<file path="src/rtl/add_accum_pkg.sv">
// Shared types and widths for the add_accum group accumulator.
package add_accum_pkg;

  typedef enum logic [1:0] {
    IDLE,
    ACCUM,
    HOLD
  } state_t;

  localparam int OPERAND_W = 33;
  localparam int COUNT_W   = 8;

endpackage

</file>
<file path="src/rtl/add_accum.sv">
// Accumulates {cout,sum} adder results into groups and hands each group total downstream.
// Build option: define ADD_ACCUM_SAT_EN to saturate the accumulator on overflow instead of wrapping.
module add_accum
  import add_accum_pkg::*;
#(
  parameter int N_TERMS = 4,
  parameter int ACC_W   = 40
) (
  input  logic             clk,
  input  logic             rst,
  input  logic             in_valid,
  output logic             in_ready,
  input  logic [31:0]      in_sum,
  input  logic             in_cout,
  input  logic             in_last,
  output logic             out_valid,
  input  logic             out_ready,
  output logic [ACC_W-1:0] out_total,
  output logic             out_ovf,
  output logic [7:0]       out_count
);

  // Handshake: a term moves when in_valid && in_ready; a total moves when
  // out_valid && out_ready. Neither valid waits on its own ready.

  state_t               state;
  state_t               state_n;
  logic [ACC_W-1:0]     acc;
  logic [ACC_W-1:0]     acc_n;
  logic [COUNT_W-1:0]   count;
  logic [COUNT_W-1:0]   count_n;
  logic                 ovf;
  logic                 ovf_n;
  logic [ACC_W-1:0]     operand;
  logic [ACC_W:0]       sum_ext;
  logic                 carry;
  logic                 xfer;
  logic                 close;

  assign operand = {{(ACC_W-OPERAND_W){1'b0}}, in_cout, in_sum};
  assign sum_ext = {1'b0, acc} + {1'b0, operand};
  assign carry   = sum_ext[ACC_W];

  assign in_ready  = (state != HOLD);
  assign out_valid = (state == HOLD);
  assign xfer      = in_valid && in_ready;

  // The first term of a group discards whatever the accumulator held before.
  assign count_n = (state == IDLE) ? COUNT_W'(1) : count + COUNT_W'(1);
  assign close   = (count_n == COUNT_W'(N_TERMS)) || in_last;

  always_comb begin
    acc_n = sum_ext[ACC_W-1:0];
    ovf_n = ovf | carry;
    if (state == IDLE) begin
      acc_n = operand;
      ovf_n = 1'b0;
    end
`ifdef ADD_ACCUM_SAT_EN
    else if (carry) begin
      acc_n = {ACC_W{1'b1}};
    end
`endif
  end

  always_comb begin
    state_n = state;
    case (state)
      IDLE, ACCUM: begin
        if (xfer) state_n = close ? HOLD : ACCUM;
      end
      HOLD: begin
        if (out_ready) state_n = IDLE;
      end
      default: state_n = IDLE;
    endcase
  end

  always_ff @(posedge clk) begin
    if (rst) begin
      state <= IDLE;
      acc   <= '0;
      count <= '0;
      ovf   <= 1'b0;
    end else begin
      state <= state_n;
      if (xfer) begin
        acc   <= acc_n;
        count <= count_n;
        ovf   <= ovf_n;
      end
    end
  end

  assign out_total = acc;
  assign out_ovf   = ovf;
  assign out_count = count;

endmodule

</file>
<file path="config.mk">
export PLATFORM = ihp-sg13g2
export DESIGN_NAME = add_accum
export DESIGN_NICKNAME = d
export VERILOG_FILES = /design/src/rtl/add_accum_pkg.sv /design/src/rtl/add_accum.sv
export SDC_FILE = /design/constraint.sdc
export NUM_CORES = 1
export LEC_CHECK = 0
export BUFFER_PORTS_ARGS = -buffer_cell sg13g2_buf_2
export CAP_MARGIN = 10
export CORE_MARGIN = 35
export CORE_UTILIZATION = 42
export DETAILED_ROUTE_END_ITERATION = 8
export PLACE_DENSITY_LB_ADDON = 0.12
export SETUP_SLACK_MARGIN = 0.15
export SLEW_MARGIN = 25
export SYNTH_ARGS = -nofsm -noshare
export SYNTH_HDL_FRONTEND = slang
export SYNTH_SLANG_ARGS = --single-unit
</file>
<file path="constraint.sdc">
create_clock -name clk -period 2 [get_ports clk]
set_input_delay 0.4 -clock clk [delete_from_list [all_inputs] [get_ports clk]]
set_output_delay 0.4 -clock clk [all_outputs]
set_load 0.02 [all_outputs]
</file>
==> results.json, run 1 <==
{
  "status": "finished, violations left",
  "violations": "setup timing",
  "clkTransAtPathRegs_ns": 0.03,
  "hold_viol": 0,
  "cts_tree": "done",
  "setup_ws_ns": -0.131,
  "initial_core_util_pct": 42.9,
  "r2r_cells": 22,
  "power_density_nw_per_um2": 256,
  "sw_frac_of_total_pct": 27.2,
  "yosysMostFrequentCell": "nor2_1",
  "slew_violations": 0,
  "grt_overflow": 0,
  "synth_top_area_share_pct": 27.7,
  "wire_per_inst_um": 23.1,
  "drv_fanout": 0,
  "power_frac_comb_pct": 28.7,
  "max_slew.worst_pin.slew_ns": 0.425,
  "drive_gt1_share_pct": 17.0,
  "boundaryPins": 89,
  "power.switching_uw": 814,
  "cts.sinks": 51,
  "placed_area_um2": 10800,
  "synth_cell_types": 34,
  "setup_viol": 19,
  "relSlewSlack_pct": 83.0,
  "core-area_um2": 21000,
  "cts-root-buf": "buf_8",
  "dr.pass1.iters": 4,
  "worstPathRequired_ns": 2.07,
  "die_height_um": 217,
  "synth_commonest_cells": "nor2_1 (104), o21ai_1 (87), nand2_1 (66)",
  "whs_ns": 0.305,
  "stdcell_count": 1022,
  "final.setup_skew_ns": 0.00555,
  "syn_area_per_cell_um2": 12.4,
  "drc": 0,
  "period_share_pct": 107,
  "antenna_cells": 0,
  "p_leak_nw": 632,
  "p_int_mw": 2.18,
  "pre_cts_slack_ns": -0.321,
  "fin_nets": 1057,
  "cp-end-kind": "flop",
  "power.total_mw": 3.00,
  "netlist_area_um2": 9010,
  "grt_setup_unrepaired": "yes",
  "antenna_found_initial": 0,
  "placed_cells": 960,
  "cts_buffers": 9,
  "ys_seq_area_share_pct": 27.7,
  "fmax_ghz": 0.469,
  "vias": 5886,
  "synth_ff_type": "dfrbpq_1",
  "min_period_ns": 2.13,
  "dieArea_um2": 46900,
  "yosys_warnings": 1,
  "final_util_pct": 55.6,
  "gp_congestion": 0.525,
  "min_path_cells": 2,
  "seq_power_share_pct": 50.5,
  "critPathMaxFanout": 3,
  "syn2layout_area_growth_pct": 29.7,
  "holdCritPathClass": "reg2reg",
  "clockPowerShare_pct": 20.8,
  "clkLatencyLatePin_ns": 0.18,
  "clock_path_buffers": 2,
  "dr.first_iter.drc_count": 431,
  "max_cap_violations": 0,
  "die_w_um": 217,
  "grt.total_usage_pct": 6.44,
  "critPathKind": "in2reg",
  "post-route-cell-area_um2": 11700,
  "row_count": 38,
  "irDropWorstVdd_uv": 4930,
  "nWellTaps": 0,
  "startpoint_type": "primary input",
  "antenna_left": 0,
  "synth.ff_latch_count": 51,
  "grt_pass1_vias": 5662,
  "setup_tns_ns": -1.02,
  "port_buffers": 88,
  "dp_hpwl_mm": 18.7,
  "grt_max_degree": 9,
  "synth_area_leaders": "dfrbpq_1 (28%), o21ai_1 (8.8%), nor2_1 (8.4%)",
  "netlist_instances": 725,
  "synth_top_area_cell": "dfrbpq_1",
  "grt_first_pass_wirelength_mm": 36.2,
  "vias_per_cell": 5.76,
  "cp.arrival_ns": 2.20,
  "wirelength_mm": 23.6,
  "cts_max_level": 3
}
## critical path, cell delays in order
cell and delay, ns:
buf_16 0.06, xnor2_1 0.10, nor3_2 0.12, buf_2 0.11, buf_1 0.06, buf_1 0.07
buf_1 0.07, buf_1 0.06, buf_1 0.06, buf_1 0.07, buf_2 0.08, buf_1 0.07
buf_1 0.07, buf_1 0.06, buf_1 0.06, buf_1 0.07, buf_1 0.07, buf_2 0.07
a21oi_2 0.07, mux2_1 0.14, a22oi_1 0.05, o21ai_1 0.09, and2_1 0.11
## placed cells by master, fill, tap and decap left out, types with 25 or more instances in the layout
| cell type | count |
|---|---|
| a21oi_1 | 25 |
| a22oi_1 | 49 |
| and2_1 | 28 |
| buf_1 | 177 |
| buf_2 | 110 |
| dfrbpq_1 | 49 |
| inv_1 | 55 |
| mux2_1 | 34 |
| nand2_1 | 59 |
| nor2_1 | 98 |
| o21ai_1 | 87 |
| tiehi | 51 |
## sequential cells by signal, indices dropped and copies added, names as in the netlist
name and cells:
out_total 40, out_count 8, state 2, out_ovf 1
## routing by layer
layer	GRT usage [%]	up-vias	part of all wire, %	wire length [µm]
Metal4	0.0454	0	3.8	903
Metal5	0	-	0	0
Metal3	9.79	171	42	9940
Metal2	16.7	2618	54	12700
Metal1	-	3097	-	-
## power by group through the flow
stage	logic, mW	clock network (mW)	registers, mW
floorplan	0.505	0	1.55
global placement	0.747	0	1.52
detailed placement	0.771	0	1.52
CTS	0.833	0.652	1.51
global route	0.946	0.694	1.52
finish	0.859	0.624	1.51
## layout make-up
cell class	count	area, µm²
clock inverters	5	27.2
flip-flops and latches	51	2500
fillers	1273	9340
repair buffers	296	2560
multi-input cells	560	5740
tie cells	51	370
clock buffers	9	212
inverters	50	272
## final timing paths
path | startpoint | endpoint | slack [ns]
worst max register to register | out_total[11] | out_total[13] | -0.07
worst min register to register | out_ovf | out_ovf | 0.31
worst max-delay path | in_sum[11] | out_total[13] | -0.13
worst min-delay path | out_ovf | out_ovf | 0.31
## timing repair
item | CTS | global route
gates cloned | 0 | 0
pin swaps | 59 | 39
gates resized for setup | 38 | 13
hold buffers | 0 | 0
setup buffers | 38 | 10
endpoints found under the setup margin | 27 | 29
## kinds of logic after synthesis
| group | share of synthesized area (%) |
|---|---|
| AND/OR/NAND/NOR | 28.9 |
| buffers and inverters | 10.2 |
| other | 0.0805 |
| multiplexers | 6.85 |
| XOR/XNOR | 3.22 |
| AO/OA/AOI/OAI | 23.0 |
| flip-flops | 27.7 |
Note: power is estimated with default switching activity, not from simulation.
==> inputs of run 2 (changes only) <==
--- a/config.mk
+++ b/config.mk
@@ -7,7 +7,7 @@
 export LEC_CHECK = 0
 export BUFFER_PORTS_ARGS = -buffer_cell sg13g2_buf_2
 export CAP_MARGIN = 10
-export CORE_MARGIN = 35
+export CORE_MARGIN = 22
 export CORE_UTILIZATION = 42
 export DETAILED_ROUTE_END_ITERATION = 8
 export PLACE_DENSITY_LB_ADDON = 0.12
==> run 2 against run 1 <==
  * The flow still finishes with violations (setup timing)
  * Non-clock buffer count increased by 9
  * Final cell count increased by 0.88%
  * Count of clock-buffer cells in the layout unchanged
  * Cell area increased by 1.7%
  * Die area decreased by 23%
  * Via count increased by 0.97%
  * Sequential share of layout area decreased by 0.37 points
  * First-iteration DRC count decreased by 27%
  * Setup slack improved by 0.034 ns
  * Fmax increased by 1.6%
  * Combinational power increased by 2.7%
  * Utilization increased by 0.95 points
  * Critical path type unchanged
  * Critical endpoint is now out_total[26]
  * Highest routed layer unchanged
==> results.json, run 2 (synthesis results as in run 1) <==
{
  "grt_max_degree": 9,
  "power.switching_uw": 824,
  "min_period_ns": 2.10,
  "clock_path_buffers": 2,
  "vias_per_cell": 5.76,
  "placed_area_um2": 10800,
  "post-route-cell-area_um2": 11900,
  "gp_congestion": 0.526,
  "dr.first_iter.drc_count": 315,
  "slew_violations": 0,
  "dr.pass1.iters": 5,
  "power_frac_comb_pct": 29.2,
  "final_common_cell": "buf_1",
  "cp.arrival_ns": 2.15,
  "clockPowerShare_pct": 20.9,
  "syn2layout_area_growth_pct": 31.9,
  "critPathMaxFanout": 4,
  "largest_reg_flops": 40,
  "initial_core_util_pct": 42.9,
  "grt_use_metal3_pct": 12.5,
  "setup_tns_ns": -0.922,
  "p_int_mw": 2.20,
  "startpoint_type": "primary input",
  "grt_overflow": 0,
  "fin_nets": 1066,
  "cts_max_level": 3,
  "dp_hpwl_mm": 17.4,
  "nWellTaps": 0,
  "antenna_cells": 0,
  "worstPathRequired_ns": 2.05,
  "wirelength_mm": 22.8,
  "boundaryPins": 89,
  "final_util_pct": 56.5,
  "period_share_pct": 105,
  "cts-root-buf": "buf_8",
  "seq_power_share_pct": 49.9,
  "wire_per_inst_um": 22.1,
  "cp-end-kind": "flop",
  "drc": 0,
  "whs_ns": 0.298,
  "die_w_um": 191,
  "cts_buffers": 9,
  "fmax_ghz": 0.477,
  "irDropWorstVdd_uv": 8920,
  "sw_frac_of_total_pct": 27.2,
  "core-area_um2": 21000,
  "vias": 5943,
  "row_count": 38,
  "cts.sinks": 51,
  "mostFrequentLayoutCells": "buf_1 (180), buf_2 (112), nor2_1 (95)",
  "grt.total_usage_pct": 8.21,
  "clkLatencyLatePin_ns": 0.19,
  "final.setup_skew_ns": 0.00560,
  "grt.busiest_layer": "Metal2",
  "port_buffers": 88,
  "clkTransAtPathRegs_ns": 0.03,
  "antenna_left": 0,
  "critPathKind": "in2reg",
  "antenna_found_initial": 0,
  "max_slew.worst_pin.slew_ns": 0.312,
  "setup_viol": 22,
  "power_density_nw_per_um2": 255,
  "die_height_um": 191,
  "relSlewSlack_pct": 87.6,
  "grt_setup_unrepaired": "yes",
  "use_metal2_pct": 21.1,
  "drv_fanout": 0,
  "max_cap_violations": 0,
  "setup_ws_ns": -0.0971,
  "hold_viol": 0,
  "cts_tree": "done",
  "p_leak_nw": 624,
  "metal4_usage_pct": 0.198,
  "grt_first_pass_wirelength_mm": 35.2,
  "holdCritPathClass": "reg2reg",
  "dieArea_um2": 36300,
  "violations": "setup timing",
  "grt_pass1_vias": 5658,
  "status": "finished, violations left",
  "drive_gt1_share_pct": 18.3
}
==> run 2: stage by stage <==
stage	total power, mW	worst slack [ns]	instances
final	3.03	-0.0971	1031
after global placement	2.27	-0.261	960
after global routing	3.19	-0.217	1031
after CTS	2.99	-0.0114	1010
after detailed placement	2.29	-0.342	960
after floorplan	2.05	-0.124	775
==> run 2: per-layer routing <==
metal,routed length [µm],vias up
Metal5,0,-
Metal4,845,0
Metal3,9740,174
Metal2,12200,2646
Metal1,-,3123
==> run 2: critical path, cell delays in order <==
cell	delay [ns]
buf_16	0.06
xnor2_1	0.10
buf_2	0.10
buf_2	0.07
nor4_2	0.15
and4_1	0.19
a21oi_2	0.09
a221oi_1	0.15
buf_2	0.12
or4_1	0.10
nand3_1	0.14
a21oi_2	0.15
a21oi_2	0.08
a21oi_1	0.08
a22oi_1	0.07
o21ai_1	0.10
==> run 2: final cells by class <==
cell class	count	area (µm²)
clock inverters	5	27.2
repair buffers	305	2740
clock buffers	9	212
flip-flops and latches	51	2500
fillers	1270	9140
inverters	50	272
tie cells	51	370
multi-input cells	560	5760
==> run 2: path summary, 6_finish.rpt <==
path,start,endpoint,slack [ns],cells past startpoint
max reg2reg,out_total[12],out_total[24],-0.03,16
min reg2reg,out_ovf,out_ovf,0.30,2
min,out_ovf,out_ovf,0.30,2
max,in_sum[10],out_total[26],-0.1,16
==> run 2: repair_timing <==
action / in CTS / in global routing
endpoints found under the hold margin: 0 / 0
gates resized for setup: 32 / 40
endpoints found under the setup margin: 26 / 32
pin swaps: 53 / 38
hold buffers: 0 / 0
setup buffers: 36 / 21
==> run 2: power groups by stage <==
stage	Sequential (mW)	Clock (mW)	Combinational [mW]
detailed placement	1.52	0	0.771
global route	1.52	0.698	0.970
floorplan	1.55	0	0.505
finish	1.51	0.633	0.882
global placement	1.52	0	0.748
CTS	1.51	0.663	0.819
==> inputs of run 3 (changes only) <==
--- a/config.mk
+++ b/config.mk
@@ -8,7 +8,7 @@
 export BUFFER_PORTS_ARGS = -buffer_cell sg13g2_buf_2
 export CAP_MARGIN = 10
 export CORE_MARGIN = 22
-export CORE_UTILIZATION = 42
+export CORE_UTILIZATION = 54
 export DETAILED_ROUTE_END_ITERATION = 8
 export PLACE_DENSITY_LB_ADDON = 0.12
 export SETUP_SLACK_MARGIN = 0.15
==> run 3 against run 2 <==
  * The run still ends with setup timing unresolved
  * Fmax grew 0.58%
  * Utilization grew 13 points
  * Hold slack improved by 0.0057 ns
  * Sequential cell count is the same
  * Setup slack better by 0.012 ns
  * Count of clock-buffer cells in the layout is the same
  * Global-route usage rose by 1.2 points
  * Cell area shrank 3.4%
  * Total power fell by 7.9%
==> results.json, run 3 (synthesis results as in run 1) <==
{
  "largest_reg_flops": 40,
  "power_density_nw_per_um2": 243,
  "critPathMaxFanout": 3,
  "core-area_um2": 16600,
  "pre_cts_slack_ns": -0.334,
  "hold_viol": 0,
  "port_buffers": 88,
  "grt.total_usage_pct": 9.43,
  "wirelength_mm": 21.5,
  "clkLatencyLatePin_ns": 0.25,
  "grt_overflow": 0,
  "period_share_pct": 104,
  "antenna_left": 0,
  "dr.pass1.iters": 4,
  "final_common_cell": "buf_1",
  "cts_buffers": 9,
  "vias": 5965,
  "dieArea_um2": 30000,
  "startpoint_type": "primary input",
  "grt_pass1_vias": 5596,
  "clkTransAtPathRegs_ns": 0.05,
  "final_util_pct": 69.2,
  "mostFrequentLayoutCells": "buf_1 (173), buf_2 (107), nor2_1 (96)",
  "final.setup_skew_ns": 0.0132,
  "cts-root-buf": "buf_4",
  "seq_power_share_pct": 54.2,
  "fmax_ghz": 0.480,
  "drc": 0,
  "cts_tree": "done",
  "antenna_cells": 0,
  "max_slew.worst_pin.slew_ns": 0.246,
  "stdcell_count": 1016,
  "antenna_found_initial": 0,
  "whs_ns": 0.303,
  "violations": "setup timing",
  "cts_max_level": 3,
  "die_height_um": 173,
  "setup_ws_ns": -0.0850,
  "p_leak_nw": 369,
  "worstPathRequired_ns": 2.12,
  "cp-end-kind": "flop",
  "setup_viol": 14,
  "fillers": 907,
  "gp_congestion": 0.533,
  "max_cap_violations": 0,
  "boundaryPins": 89,
  "syn2layout_area_growth_pct": 27.4,
  "nWellTaps": 0,
  "drive_gt1_share_pct": 18.0,
  "critPathKind": "in2reg",
  "sw_frac_of_total_pct": 28.2,
  "clockPowerShare_pct": 15.8,
  "min_period_ns": 2.09,
  "grt_max_degree": 9,
  "cp.arrival_ns": 2.21,
  "drv_fanout": 0,
  "die_w_um": 173,
  "cts.sinks": 51,
  "wire_per_inst_um": 21.2,
  "power.total_mw": 2.79,
  "vias_per_cell": 5.87,
  "relSlewSlack_pct": 90.2,
  "p_int_mw": 2.00,
  "status": "finished, violations left",
  "slew_violations": 0,
  "multiInputGateArea_um2": 5740,
  "grt_first_pass_wirelength_mm": 34.3,
  "grt_setup_unrepaired": "yes",
  "placed_cells": 964,
  "power.switching_uw": 786,
  "dp_hpwl_mm": 16.9,
  "dr.first_iter.drc_count": 351,
  "power_frac_comb_pct": 30.0,
  "initial_core_util_pct": 54.3,
  "irDropWorstVdd_uv": 3090,
  "clock_path_buffers": 2,
  "holdCritPathClass": "reg2reg",
  "regArea_um2": 2520,
  "row_count": 34,
  "fin_nets": 1051
}
[run 3: layout make-up]
type                    count  area share (%)
inverters                  50            2.37
clock inverters             5           0.237
clock buffers               9            1.14
repair buffers            290            21.1
flip-flops and latches     51            21.9
tie cells                  51            3.22
multi-input cells         560            50.0
[run 3: critical path, stage by stage]
cell and delay [ns]:
buf_8 0.06, xnor2_1 0.13, buf_2 0.12, nor3_2 0.09, and4_1 0.15, and3_1 0.14
o21ai_1 0.13, a22oi_1 0.15, nand2_2 0.10, a221oi_1 0.22, buf_1 0.12, buf_1 0.07
o21ai_1 0.07, mux2_1 0.15, a22oi_1 0.06, nor2_1 0.06
[run 3: final timing paths]
path	start	end	slack [ns]	depth (start not counted)
setup / recovery	in_sum[10]	out_total[36]	-0.09	16
hold / removal	out_ovf	out_ovf	0.30	2
setup reg to reg	out_total[10]	out_total[36]	-0.07	15
hold reg to reg	out_ovf	out_ovf	0.30	2
[run 3: metrics by stage]
| step | TNS, ns | instance area, µm² |
|---|---|---|
| after CTS | 0 | 11200 |
| after global routing | -2.77 | 11500 |
| final | -0.585 | 11500 |
| after global placement | -4.13 | 10800 |
| after detailed placement | -6.11 | 10800 |
| after floorplan | -1.09 | 9510 |
[run 3: metal layers]
metal / global-route usage [%] / vias to the layer above / wire length [µm]
Metal2: 25.3 / 2641 / 11700
Metal5: 0 / - / 15
Metal4: 0.165 / 6 / 1030
Metal1: - / 3082 / -
Metal3: 13.7 / 236 / 8780
[run 3: repair_timing]
item,in CTS,in global routing
setup buffers,20,18
pin swaps,39,42
resized for setup,22,32
endpoints found under the setup margin,23,28
hold buffers,0,0
gates cloned,0,0
[run 3: power by group through the flow]
stage / Combinational [mW] / Clock [mW] / Sequential (mW)
after detailed placement: 0.764 / 0 / 1.52
after floorplan: 0.505 / 0 / 1.55
final: 0.836 / 0.441 / 1.51
after global routing: 0.922 / 0.483 / 1.51
after global placement: 0.732 / 0 / 1.52
after CTS: 0.797 / 0.449 / 1.51
